`src/rtl/seq_bit_serializer.sv`:
```
// Parallel-to-serial stimulus stage: captures a WIDTH-bit pattern on start and
// shifts it out one bit per clock into the detector's X input, optionally looping.
module seq_bit_serializer #(
  parameter int WIDTH     = 8,
  parameter int MSB_FIRST = 1,
  localparam int IW       = (WIDTH > 2) ? $clog2(WIDTH) : 1
) (
  input  logic             clk,
  input  logic             reset,
  input  logic             start,
  input  logic             stop,
  input  logic             loop_en,
  input  logic [WIDTH-1:0] data_in,
  output logic             x_out,
  output logic             x_valid,
  output logic             busy,
  output logic             done,
  output logic [IW-1:0]    bit_idx,
  output logic [1:0]       dbg_state
);

  // x_valid has no ready partner: the detector samples x_out on every rising
  // edge, so a bit is consumed in the cycle it is presented and never held back.

  typedef enum logic [1:0] {
    IDLE  = 2'd0,
    SHIFT = 2'd1,
    DONE  = 2'd2
  } state_t;

  state_t           state;
  logic [WIDTH-1:0] pattern;
  logic [WIDTH-1:0] shreg;

  localparam logic [IW-1:0] LAST_IDX = IW'(WIDTH - 1);

  function automatic logic first_bit(input logic [WIDTH-1:0] v);
    return (MSB_FIRST != 0) ? v[WIDTH-1] : v[0];
  endfunction

  // shreg keeps the bits still to be sent, next one at the shift-out end.
  function automatic logic [WIDTH-1:0] advance(input logic [WIDTH-1:0] v);
    return (MSB_FIRST != 0) ? (v << 1) : (v >> 1);
  endfunction

  assign dbg_state = state;

  always_ff @(posedge clk) begin
    if (!reset) begin
      state   <= IDLE;
      pattern <= '0;
      shreg   <= '0;
      bit_idx <= '0;
      x_out   <= 1'b0;
      x_valid <= 1'b0;
      busy    <= 1'b0;
      done    <= 1'b0;
    end else begin
      case (state)
        IDLE: begin
          done    <= 1'b0;
          bit_idx <= '0;
          if (start && !stop) begin
            pattern <= data_in;
            shreg   <= advance(data_in);
            x_out   <= first_bit(data_in);
            x_valid <= 1'b1;
            busy    <= 1'b1;
            state   <= SHIFT;
          end else begin
            x_out   <= 1'b0;
            x_valid <= 1'b0;
            busy    <= 1'b0;
          end
        end

        SHIFT: begin
          if (stop) begin
            state   <= IDLE;
            x_out   <= 1'b0;
            x_valid <= 1'b0;
            busy    <= 1'b0;
            done    <= 1'b0;
            bit_idx <= '0;
          end else if (bit_idx == LAST_IDX) begin
            if (loop_en) begin
              // Back-to-back repetition: bit 0 follows the last bit directly.
              shreg   <= advance(pattern);
              x_out   <= first_bit(pattern);
              x_valid <= 1'b1;
              bit_idx <= '0;
            end else begin
              state   <= DONE;
              x_out   <= 1'b0;
              x_valid <= 1'b0;
              done    <= 1'b1;
              bit_idx <= '0;
            end
          end else begin
            shreg   <= advance(shreg);
            x_out   <= first_bit(shreg);
            x_valid <= 1'b1;
            bit_idx <= bit_idx + IW'(1);
          end
        end

        DONE: begin
          state   <= IDLE;
          x_out   <= 1'b0;
          x_valid <= 1'b0;
          busy    <= 1'b0;
          done    <= 1'b0;
          bit_idx <= '0;
        end

        default: begin
          state   <= IDLE;
          x_out   <= 1'b0;
          x_valid <= 1'b0;
          busy    <= 1'b0;
          done    <= 1'b0;
          bit_idx <= '0;
        end
      endcase
    end
  end

endmodule

```
`config.mk`:
```
export PLATFORM = asap7
export DESIGN_NAME = seq_bit_serializer
export DESIGN_NICKNAME = d
export VERILOG_FILES = /design/src/rtl/seq_bit_serializer.sv
export SDC_FILE = /design/constraint.sdc
export NUM_CORES = 1
export LEC_CHECK = 0
export ABC_AREA = 1
export BUFFER_PORTS_ARGS = -buffer_cell BUFx2_ASAP7_75t_R
export CORE_ASPECT_RATIO = 0.7
export CORE_MARGIN = 0.5
export CORE_UTILIZATION = 47
export CORNER = WC
export CTS_CLUSTER_SIZE = 8
export DETAILED_ROUTE_END_ITERATION = 8
export GPL_ROUTABILITY_DRIVEN = 0
export PLACE_DENSITY = 0.71
export SLEW_MARGIN = 5
export SYNTH_ARGS = -nofsm -noshare
export SYNTH_HDL_FRONTEND = slang
export SYNTH_SLANG_ARGS = --single-unit
```
`constraint.sdc`:
```
# times in ps, capacitances in fF
create_clock -name clk -period 330 [get_ports clk]
set_input_delay 66 -clock clk [delete_from_list [all_inputs] [get_ports clk]]
set_output_delay 66 -clock clk [all_outputs]
set_load 0.5 [all_outputs]
```
==> results of run 1 <==
-- logic make-up (layout without fill, tap and decap cells) --
group,Yosys count,in the layout,share of synthesized area (%)
buffers and inverters,35,80,10.91
flip-flops,24,24,36.61
AO/OA/AOI/OAI,49,49,27.54
AND/OR/NAND/NOR,44,44,24.94
-- stage by stage --
stage	setup WS, ps	hold WS [ps]	total power (W)
6_report	-2.353	18.36	0.0001399
5_1_grt	-13.11	12.90	0.0001443
4_1_cts	-3.618	16.87	0.0001393
3_5_place_dp	5.322	96.81	0.0001078
3_3_place_gp	9.265	95.91	0.0001074
2_1_floorplan	-24.08	83.14	0.0001019
-- cell usage in the layout, fill, tap and decap left out, types with 3 or more instances in the layout --
master and n:
INVx1 22, INVx2 3, NAND2x1 20, NAND2x2 3
DFFHQNx1 23, AO21x1 9, BUFx3 13, NOR2x2 8
OAI21x1 9, AND3x1 5, AOI21x1 16, OA21x2 14
NOR2x1 4, BUFx6f 3, BUFx2 32
-- cell type report --
cell class | count | area share, %
multi-input combinational | 93 | 41.93
sequential | 24 | 29.31
timing repair buffer | 47 | 16.39
inverter | 29 | 6.338
tap | 38 | 4.631
clock buffer | 4 | 1.402
-- repair_timing --
item / CTS / global route
setup endpoints to repair: 9 / 20
pin swaps: 3 / 6
gates resized for setup: 9 / 9
cloned: 0 / 0
setup buffers: 6 / 6
-- how the worst min path moves through the flow --
stage	start	to	cells past startpoint
5_1_grt	data_in[5]	pattern[5]	2
4_1_cts	data_in[6]	pattern[6]	2
3_3_place_gp	busy	busy	2
2_1_floorplan	data_in[1]	pattern[1]	1
3_5_place_dp	busy	busy	2
6_report	data_in[6]	pattern[6]	2
-- power by group through the flow --
stage	Clock (W)	Sequential (W)	Combinational, W
after floorplan	0	0.0000771	0.0000249
after global placement	0	0.0000775	0.0000299
after detailed placement	0	0.0000775	0.0000303
after CTS	0.0000331	0.0000744	0.0000319
after global routing	0.0000349	0.0000747	0.0000348
final	0.0000324	0.0000744	0.0000332
-- registers in the layout (all words and copies together), names as in the netlist --
signal     count
done           1
busy           1
dbg_state      2
pattern        8
x_out          1
bit_idx        3
shreg          7
x_valid        1
-- per-layer routing --
| metal | vias up | wire length [um] | global-route usage (%) |
|---|---|---|---|
| M4 | 15 | 25 | 2.685 |
| M6 | 0 | 0 | 0 |
| M7 | - | 0 | 0 |
| M2 | 727 | 146 | 19.55 |
| M5 | 0 | 6 | 1.516 |
| M3 | 58 | 171 | 16.68 |
| M1 | 567 | - | - |
==> results.md, run 1 <==
- Mapped Cells: ~150
- H-tree Lvls: 1
- Critical path buffer and inverter count: 3
- CTS clk-pin slew, worst paths: between 60 and 70 ps
- Levels on crit path: 3
- LEAKAGE: 316.7 nW
- Placed cell area: between 20 and 25 um^2
- Worst-path cell chain: BUFx3, INVx2, BUFx3
- First-pass GRT wire length: about 580 um
- DRT antenna net count: 0
- Net Switching: 0.00004012 W
- RSZ-0062 raised after global routing: true
- Worst r2r src: bit_idx[1]
- Total negative slack: -4.316 ps
- Setup Skew: between 7 and 8 ps
- Final core occ: 61.69%
- Antenna cells: 0
- WP data required: 264 ps
- Top post-synthesis cells by count: 25 x INVx1, 24 x DFFHQNx1, 20 x NAND2x1
- CP Launch Type: register
- Slew at the pin closest to its max-slew limit: roughly 80 ps
- Via Count: roughly 1400
- Worst Hold Class: primary input to register
- Die W: between 8 and 9 um
- Nets: roughly 210
- Crit-path most repeated cell: BUFx3
- WP data arrival: approximately 270 ps
- Vias per cell: about 5.8
- Failing checks: setup timing
- Share of cells above drive strength 1: a little over two fifths
- FMAX: about 3 GHz
- Netlist Area Pre-Place: 19.11 um^2
- Comb power frac: a little under a quarter
- GRT Util Overall: just over 8%
- Drt total wl: ~350 um
- Final period utilization: 100.7%
- GRT overflow: 0
- Sequential power share: around 53%
- Synth cell types: 24
- Outcome: complete, but fails checks
- Critical path class: register to primary output
- Reg2Reg Depth: 7
- TritonCTS buffer count: 3
- Area Overhead vs Synth: 25.17%
- DR iter-0 viols: 8
- WL per Instance: roughly 1.5 um
- Vias in the first global route: approximately 1300
- Setup crit end kind: primary output
- Placed Cells: between 200 and 250
- Synth area leaders: DFFHQNx1 37%, AOI21x1 9.8%, NAND2x1 9.2%, OA21x2 7.5%, NOR2x2 6.1%
- Worst Setup EP: bit_idx[1]
- PwrDens: 5849 mW/mm^2
- Core area: 38.78 um^2
- Die height: 6.335 um
- End of the worst register-to-register path: shreg[5]
- Synth warn: 1
- Syn nets: between 150 and 200
- Final Hold Fails: 0
- Std cell rows: 19
- MaxCap Viol Count: 0
- Async SR Flop Fraction: 0%
- Final instance area: 23.93 um^2
- Clock power share: between 20% and 30%
- CTS tree: built
- Syn avg cell area: ~0.13 um^2
- Synth top area share: a little over a third
- Top Ports: 22
- Final worst setup slack: -2.353 ps
- Die area: about 55 um^2
- Seq/Total Area, Yosys: 36.61%
- DRC: 0
- CTS root buffer: BUFx2
- Register area: ~7 um^2
- Switching Share: between 20 and 30%
- Drt pass-1 iters: 2
- # hold bufs at CTS: 0
- Setup Viol. Count Final: 3
- CP max-delay cell: DFFHQNx1
- Starting Density: about half
- Maximum vdd drop: ~0.0018 V
- Ys flop type: DFFHQNx1
- Clock Latency Late Sink: between 70 and 80 ps
- Yosys top cell by area: DFFHQNx1
- Clk sinks: 24
- Max-slew headroom: 75.02%
- Flops & latches, synth: 24
- Crit-path leading delay family: flip-flops
- Crit path from: bit_idx[1]
- Max-slew violations: 0
- Max stage delay on crit path: ~110 ps
- Clock buffer depth: 2
- Most common cell in the netlist: INVx1
- Fill cells: 225
- Internal: between 0.00009 and 0.0001 W
- Final min period: 332.4 ps
- Cell Count, Final, Fillers Out: approximately 240
- Area of the multi-input gates: 10.03 um^2
- HPWL Detailed: 256.1 um
- Buffers added on ports: 21
- Critical Path Fanout Max: 3
- Largest net degree at the start of global routing: 14
- Register-to-register setup slack: -2 ps
Power figures use the tool's default switching activity.
==> inputs of run 2 (changes only) <==
--- a/config.mk
+++ b/config.mk
@@ -14,7 +14,7 @@
 export CTS_CLUSTER_SIZE = 8
 export DETAILED_ROUTE_END_ITERATION = 8
 export GPL_ROUTABILITY_DRIVEN = 0
-export PLACE_DENSITY = 0.71
+export PLACE_DENSITY = 0.72
 export SLEW_MARGIN = 5
 export SYNTH_ARGS = -nofsm -noshare
 export SYNTH_HDL_FRONTEND = slang
==> run 2 against run 1 <==
Effect of this change:
- the run still ends with setup timing unresolved
- utilization is 2.8 points lower
- register-to-register slack got worse by 8 ps
- via count fell by 2.2%
- critical path depth grew 4
- final cell count is 5.1% lower
- combinational power is 6.6% lower
- hold slack worse by 0.43 ps
- setup slack worse by 7.2 ps
- count of clock-buffer cells in the layout unchanged
- non-clock buffer count down 12
- global-route usage about the same
- critical path type is now register to register
==> results.md, run 2 (synthesis gave the netlist of run 1 again) <==
- Number of flip-flops under the largest register name: 8 (unchanged)
- Total negative slack: -43.58 ps (was -4.316 ps)
- Nets: 199 (was 211)
- Vias per cell: 5.996 (was 5.817)
- Final period utilization: 102.9% (was 100.7%)
- Worst-path cell chain: BUFx2, NAND2x2, NOR2x2, AOI21x1, BUFx6f, AOI21x1, NOR2x2 (was BUFx3, INVx2, BUFx3)
- DP Worst Slack: 4.126 ps (was 5.322 ps)
- WP data arrival: 392 ps (was 266 ps)
- Starting Density: 49.28% (unchanged)
- Max-slew violations: 0 (unchanged)
- WP data required: 382 ps (was 264 ps)
- H-tree Lvls: 1 (unchanged)
- LEAKAGE: 286.8 nW (was 316.7 nW)
- Buffers added on ports: 21 (unchanged)
- Critical path class: register to register (was register to primary output)
- CTS root buffer: BUFx2 (unchanged)
- Most frequent cells in the layout: 29 x BUFx2, 24 x INVx1, 23 x DFFHQNx1, 20 x NAND2x1, 16 x AOI21x1 (was 32 x BUFx2, 23 x DFFHQNx1, 22 x INVx1, 20 x NAND2x1, 16 x AOI21x1)
- Worst Hold Class: primary input to register (unchanged)
- Top reg by flops: pattern (unchanged)
- First-pass GRT wire length: 571 um (was 575 um)
- Die area: 54.62 um^2 (unchanged)
- MaxCap Viol Count: 0 (unchanged)
- Core area: 38.78 um^2 (unchanged)
- CP max-delay cell: DFFHQNx1 (unchanged)
- Final core occ: 58.87% (was 61.69%)
- Final worst setup slack: -9.586 ps (was -2.353 ps)
- Clock buffer depth: 2 (unchanged)
- Final min period: 339.6 ps (was 332.4 ps)
- Max-slew headroom: 72.73% (was 75.02%)
- # hold bufs at CTS: 0 (unchanged)
- Drt pass-1 iters: 2 (unchanged)
- GRT overflow: 0 (unchanged)
- DRT antenna net count: 0 (unchanged)
- Final Hold Fails: 0 (unchanged)
- Setup Viol. Count Final: 6 (was 3)
- Largest net degree at the start of global routing: 14 (unchanged)
- Setup Skew: 8.609 ps (was 7.249 ps)
- Top Ports: 22 (unchanged)
- Outcome: complete, but fails checks (unchanged)
- WL M3: 163 um (was 171 um)
- Clk sinks: 24 (unchanged)
- Critical Path Fanout Max: 9 (was 3)
- CTS tree: built (unchanged)
- GRT Util Overall: 8.281% (was 8.307%)
- FMAX: 2.945 GHz (was 3.009 GHz)
- Tot Pwr: 0.0001353 W (was 0.0001399 W)
- Commonest non-fill, non-tap cell in the layout: BUFx2 (unchanged)
- Area Overhead vs Synth: 19.45% (was 25.17%)
- Share of cells above drive strength 1: 38.92% (was 43.65%)
- Via Count: 1337 (was 1367)
- Maximum vdd drop: 0.001782 V (was 0.001779 V)
- DRC: 0 (unchanged)
- Biggest regs: pattern x8, shreg x7, bit_idx x3 (unchanged)
- Die W: 8.622 um (unchanged)
- Top Layer Used: M5 (unchanged)
- WL per Instance: 1.511 um (was 1.485 um)
- M4 WL post-DR: 29 um (was 25 um)
- CP Launch Type: register (unchanged)
- Vias in the first global route: 1256 (was 1303)
- Failing checks: setup timing (unchanged)
- PwrDens: 5924 mW/mm^2 (was 5849 mW/mm^2)
- Final hold slack: 17.93 ps (was 18.36 ps)
- Die height: 6.335 um (unchanged)
- WL M2: 138 um (was 146 um)
- Clock Latency Late Sink: 75 ps (was 74 ps)
- RSZ-0062 raised after global routing: true (unchanged)
- Drt total wl: 337 um (was 349 um)
- TritonCTS buffer count: 3 (unchanged)
- Max stage delay on crit path: 97 ps (was 113 ps)
- HPWL Detailed: 252.6 um (was 256.1 um)
- Setup crit end kind: register (was primary output)
- Std cell rows: 19 (unchanged)
- CTS clk-pin slew, worst paths: 65 ps (about the same)
- DR iter-0 viols: 29 (was 8)
- Antenna cells: 0 (unchanged)
- Slew at the pin closest to its max-slew limit: 87.26 ps (was 79.95 ps)
[run 2: cell types whose count changed in the layout (fill, tap and decap cells not counted), sizes merged]
cell,previous run,this run
BUF,51,39
[run 2: metrics by stage]
stage | instance area [um^2] | cells
3_3_place_gp | 22.15 | 216
2_1_floorplan | 19.13 | 152
4_1_cts | 22.77 | 223
3_5_place_dp | 22.15 | 216
5_1_grt | 22.83 | 223
6_report | 22.83 | 223
[run 2: what timing repair did]
| item | in CTS | in global routing |
|---|---|---|
| pin swaps | 1 | 0 |
| endpoints found under the setup margin | 7 | 16 |
| setup buffers | 3 | 0 |
| resized for setup | 2 | 4 |
[run 2: cell type report]
class | instances | area (um^2)
repair buffers | 35 | 2.931
fillers | 216 | 15.95
multi-input cells | 93 | 10.03
inverters | 29 | 1.458
clock buffers | 4 | 0.2916
flip-flops and latches | 24 | 7.013
well taps | 38 | 1.108
[run 2: worst paths after layout]
check | start | to | slack [ps] | cells past startpoint
max | dbg_state[0] | shreg[2] | -10 | 7
min | data_in[6] | pattern[6] | 18 | 2
max reg2reg | dbg_state[0] | shreg[2] | -10 | 7
min reg2reg | busy | busy | 94 | 2
[run 2: layer usage]
layer  track usage (%)  vias up
M1                   -      543
M2               19.42      697
M3               16.32       82
M4               2.834       15
M5               1.836        0
M6                   0        0
M7                   0        -
[run 2: where the power goes]
part,internal [W],leakage [nW],switching (W)
logic,0.0000132,218,0.0000175
clock network,0.00000965,3.77,0.0000203
registers,0.0000729,64.9,0.00000135
[run 2: critical path, delay by kind of cell, from the launching register on]
| family | cells | cell delay [ps] |
|---|---|---|
| buffers and inverters | 2 | 90 |
| AO/OA/AOI/OAI | 2 | 52 |
| AND/OR/NAND/NOR | 3 | 76 |
| flip-flops | 1 | 97 |
==> inputs of run 3 (changes only) <==
--- a/config.mk
+++ b/config.mk
@@ -11,9 +11,11 @@
 export CORE_MARGIN = 0.5
 export CORE_UTILIZATION = 47
 export CORNER = WC
+export CTS_BUF_LIST = BUFx4_ASAP7_75t_R
 export CTS_CLUSTER_SIZE = 8
 export DETAILED_ROUTE_END_ITERATION = 8
 export GPL_ROUTABILITY_DRIVEN = 0
+export MAX_ROUTING_LAYER = M5
 export PLACE_DENSITY = 0.72
 export SLEW_MARGIN = 5
 export SYNTH_ARGS = -nofsm -noshare
==> run 3 against run 2 <==
Effect of this change:
- the flow still finishes with violations (setup timing)
- sequential cell count did not move
- critical endpoint is now shreg[4]
- die area did not move
- cell area rose by 4.2%
- critical path type unchanged
- combinational power rose by 8.1%
- count of clock-buffer cells in the layout fell by 1
- register-to-register slack improved by 6 ps
- highest routed layer unchanged
- setup slack improved by 6.4 ps
- clock skew fell by 4.7 ps
- utilization rose by 2.5 points
- hold slack improved by 3.6 ps
==> results.md, run 3 (synthesis gave the netlist of run 1 again) <==
- Outcome: complete, but fails checks (unchanged)
- Failing checks: setup timing (unchanged)
- DRC: 0 (unchanged)
- Internal: 0.0001018 W (was 0.00009576 W)
- RSZ-0062 raised after global routing: true (unchanged)
- Biggest regs: pattern x8, shreg x7, bit_idx x3 (unchanged)
- Critical Path Fanout Max: 5 (was 9)
- H-tree Lvls: 1 (unchanged)
- Final period utilization: 101.0% (was 102.9%)
- Maximum vdd drop: 0.001985 V (was 0.001782 V)
- Buffers added on ports: 21 (unchanged)
- Tot Pwr: 0.0001424 W (was 0.0001353 W)
- Top Ports: 22 (unchanged)
- WP data required: 389 ps (was 382 ps)
- Origin of the worst min-delay path: data_in[2] (was data_in[6])
- Sequential power share: 52.4% (was 54.9%)
- Clock buffer depth: 2 (unchanged)
- Antenna cells: 0 (unchanged)
- Worst Hold Class: primary input to register (unchanged)
- Core area: 38.78 um^2 (unchanged)
- Comb power frac: 23.5% (was 22.9%)
- Vias in the first global route: 1296 (was 1256)
- HPWL Detailed: 252.1 um (was 252.6 um)
- Vias per cell: 5.952 (was 5.996)
- Clock Latency Late Sink: 77 ps (was 75 ps)
- CTS tree: built (unchanged)
- Switching Share: 28.33% (was 28.99%)
- GRT Util Overall: 10.93% (was 8.281%)
- PwrDens: 5986 mW/mm^2 (was 5924 mW/mm^2)
- Total negative slack: -14.06 ps (was -43.58 ps)
- Clock power share: 24.1% (was 22.2%)
- Worst-path cell chain: BUFx6f, NAND2x2, NOR2x2, AOI21x1, BUFx6f, AOI21x1, NOR2x2 (was BUFx2, NAND2x2, NOR2x2, AOI21x1, BUFx6f, AOI21x1, NOR2x2)
- GRT overflow: 0 (unchanged)
- Max stage delay on crit path: 117 ps (was 97 ps)
- Final Hold Fails: 0 (unchanged)
- MaxCap Viol Count: 0 (unchanged)
- LEAKAGE: 305.3 nW (was 286.8 nW)
- Nets: 207 (was 199)
- WP data arrival: 392 ps (about the same)
- Crit path from: dbg_state[0] (unchanged)
- Worst r2r src: dbg_state[0] (unchanged)
- Die area: 54.62 um^2 (unchanged)
- Largest net degree at the start of global routing: 14 (unchanged)
- Setup crit end kind: register (unchanged)
- Register-to-register setup slack: -3 ps (was -10 ps)
- Area Overhead vs Synth: 24.49% (was 19.45%)
- Max-slew headroom: 76.38% (was 72.73%)
- Placed Cells: 216 (unchanged)
- Via Count: 1375 (was 1337)
- CP Launch Type: register (unchanged)
- CTS root buffer: BUFx4 (was BUFx2)
- WL per Instance: 1.472 um (was 1.511 um)
- FMAX: 3.001 GHz (was 2.945 GHz)
- Slew at the pin closest to its max-slew limit: 75.57 ps (was 87.26 ps)
- Critical path class: register to register (unchanged)
- Final min period: 333.2 ps (was 339.6 ps)
- Die W: 8.622 um (unchanged)
- Number of flip-flops under the largest register name: 8 (unchanged)
- CTS clk-pin slew, worst paths: 39 ps (was 65 ps)
- TritonCTS buffer count: 3 (unchanged)
- CP max-delay cell: DFFHQNx2 (was DFFHQNx1)
- Die height: 6.335 um (unchanged)
- Most frequent cells in the layout: 32 x BUFx2, 24 x INVx1, 22 x DFFHQNx1, 20 x NAND2x1, 16 x AOI21x1 (was 29 x BUFx2, 24 x INVx1, 23 x DFFHQNx1, 20 x NAND2x1, 16 x AOI21x1)
- Drt pass-1 iters: 3 (was 2)
- Final worst setup slack: -3.214 ps (was -9.586 ps)
- Clk sinks: 24 (unchanged)
- Std cell rows: 19 (unchanged)
- Setup Skew: 3.906 ps (was 8.609 ps)
- Share of cells above drive strength 1: 43.01% (was 38.92%)
- Setup Viol. Count Final: 7 (was 6)
- Drt total wl: 340 um (was 337 um)
- First-pass GRT wire length: 581 um (was 571 um)
- Top reg by flops: pattern (unchanged)
- DR iter-0 viols: 16 (was 29)
- Net Switching: 0.00004034 W (was 0.00003922 W)
- DRT antenna net count: 0 (unchanged)
- Cell Count, Final, Fillers Out: 231 (was 223)
- Starting Density: 49.28% (unchanged)
- Commonest non-fill, non-tap cell in the layout: BUFx2 (unchanged)
- Max-slew violations: 0 (unchanged)
run 3: changes by cell type in the layout (fill, tap and decap cells not counted), sizes merged:
cell | previous run | this run
BUF | 39 | 46
INV | 29 | 30
run 3: power groups by stage:
stage | clock network, W | registers (W) | logic, W
finish | 0.0000343 | 0.0000746 | 0.0000335
global route | 0.0000364 | 0.0000748 | 0.0000353
CTS | 0.0000346 | 0.0000747 | 0.0000306
detailed placement | 0 | 0.0000776 | 0.0000302
global placement | 0 | 0.0000776 | 0.0000299
floorplan | 0 | 0.0000771 | 0.0000249
run 3: layer usage:
| layer | routed length [um] | global-route usage [%] |
|---|---|---|
| M2 | 139 | 20.05 |
| M3 | 162 | 16.03 |
| M4 | 28 | 2.908 |
| M5 | 10 | 1.995 |
| M6 | 0 | - |
| M7 | 0 | - |
run 3: worst paths after layout:
kind,to,cells after the start
worst max-delay path,shreg[4],7
worst min-delay path,pattern[2],2
worst max register to register,shreg[4],7
worst min register to register,busy,2
run 3: worst max-delay path, delay by kind of cell (launching register included):
family	cells	cell delay (ps)
flip-flops	1	117
buffers and inverters	2	79
AND/OR/NAND/NOR	3	59
AO/OA/AOI/OAI	2	55
run 3: stage by stage:
stage	hold slack (ps)	setup slack, ps	instance area, um^2	util (%)
after detailed placement	96.69	5.151	22.15	57.11
after floorplan	83.14	-24.08	19.13	-
after global placement	95.81	8.919	22.15	57.11
final	21.49	-3.214	23.79	61.35
after CTS	21.79	-25.83	22.77	58.72
after global routing	19.70	-13.47	23.79	61.35
run 3: cell type report:
cell class	instances	area [um^2]
fill	204	14.99
tap	38	1.108
clock inverter	1	0.05832
clock buffer	3	0.3062
inverter	29	1.473
multi-input combinational	93	10.18
sequential	24	7.028
timing repair buffer	43	3.645
run 3: timing repair:
| action | 4_1_cts | 5_1_grt |
|---|---|---|
| hold buffers | 0 | 0 |
| gates cloned | 0 | 1 |
| setup buffers | 2 | 8 |
| gates resized for setup | 2 | 7 |
| pin swaps | 0 | 11 |
| endpoints found under the setup margin | 3 | 14 |
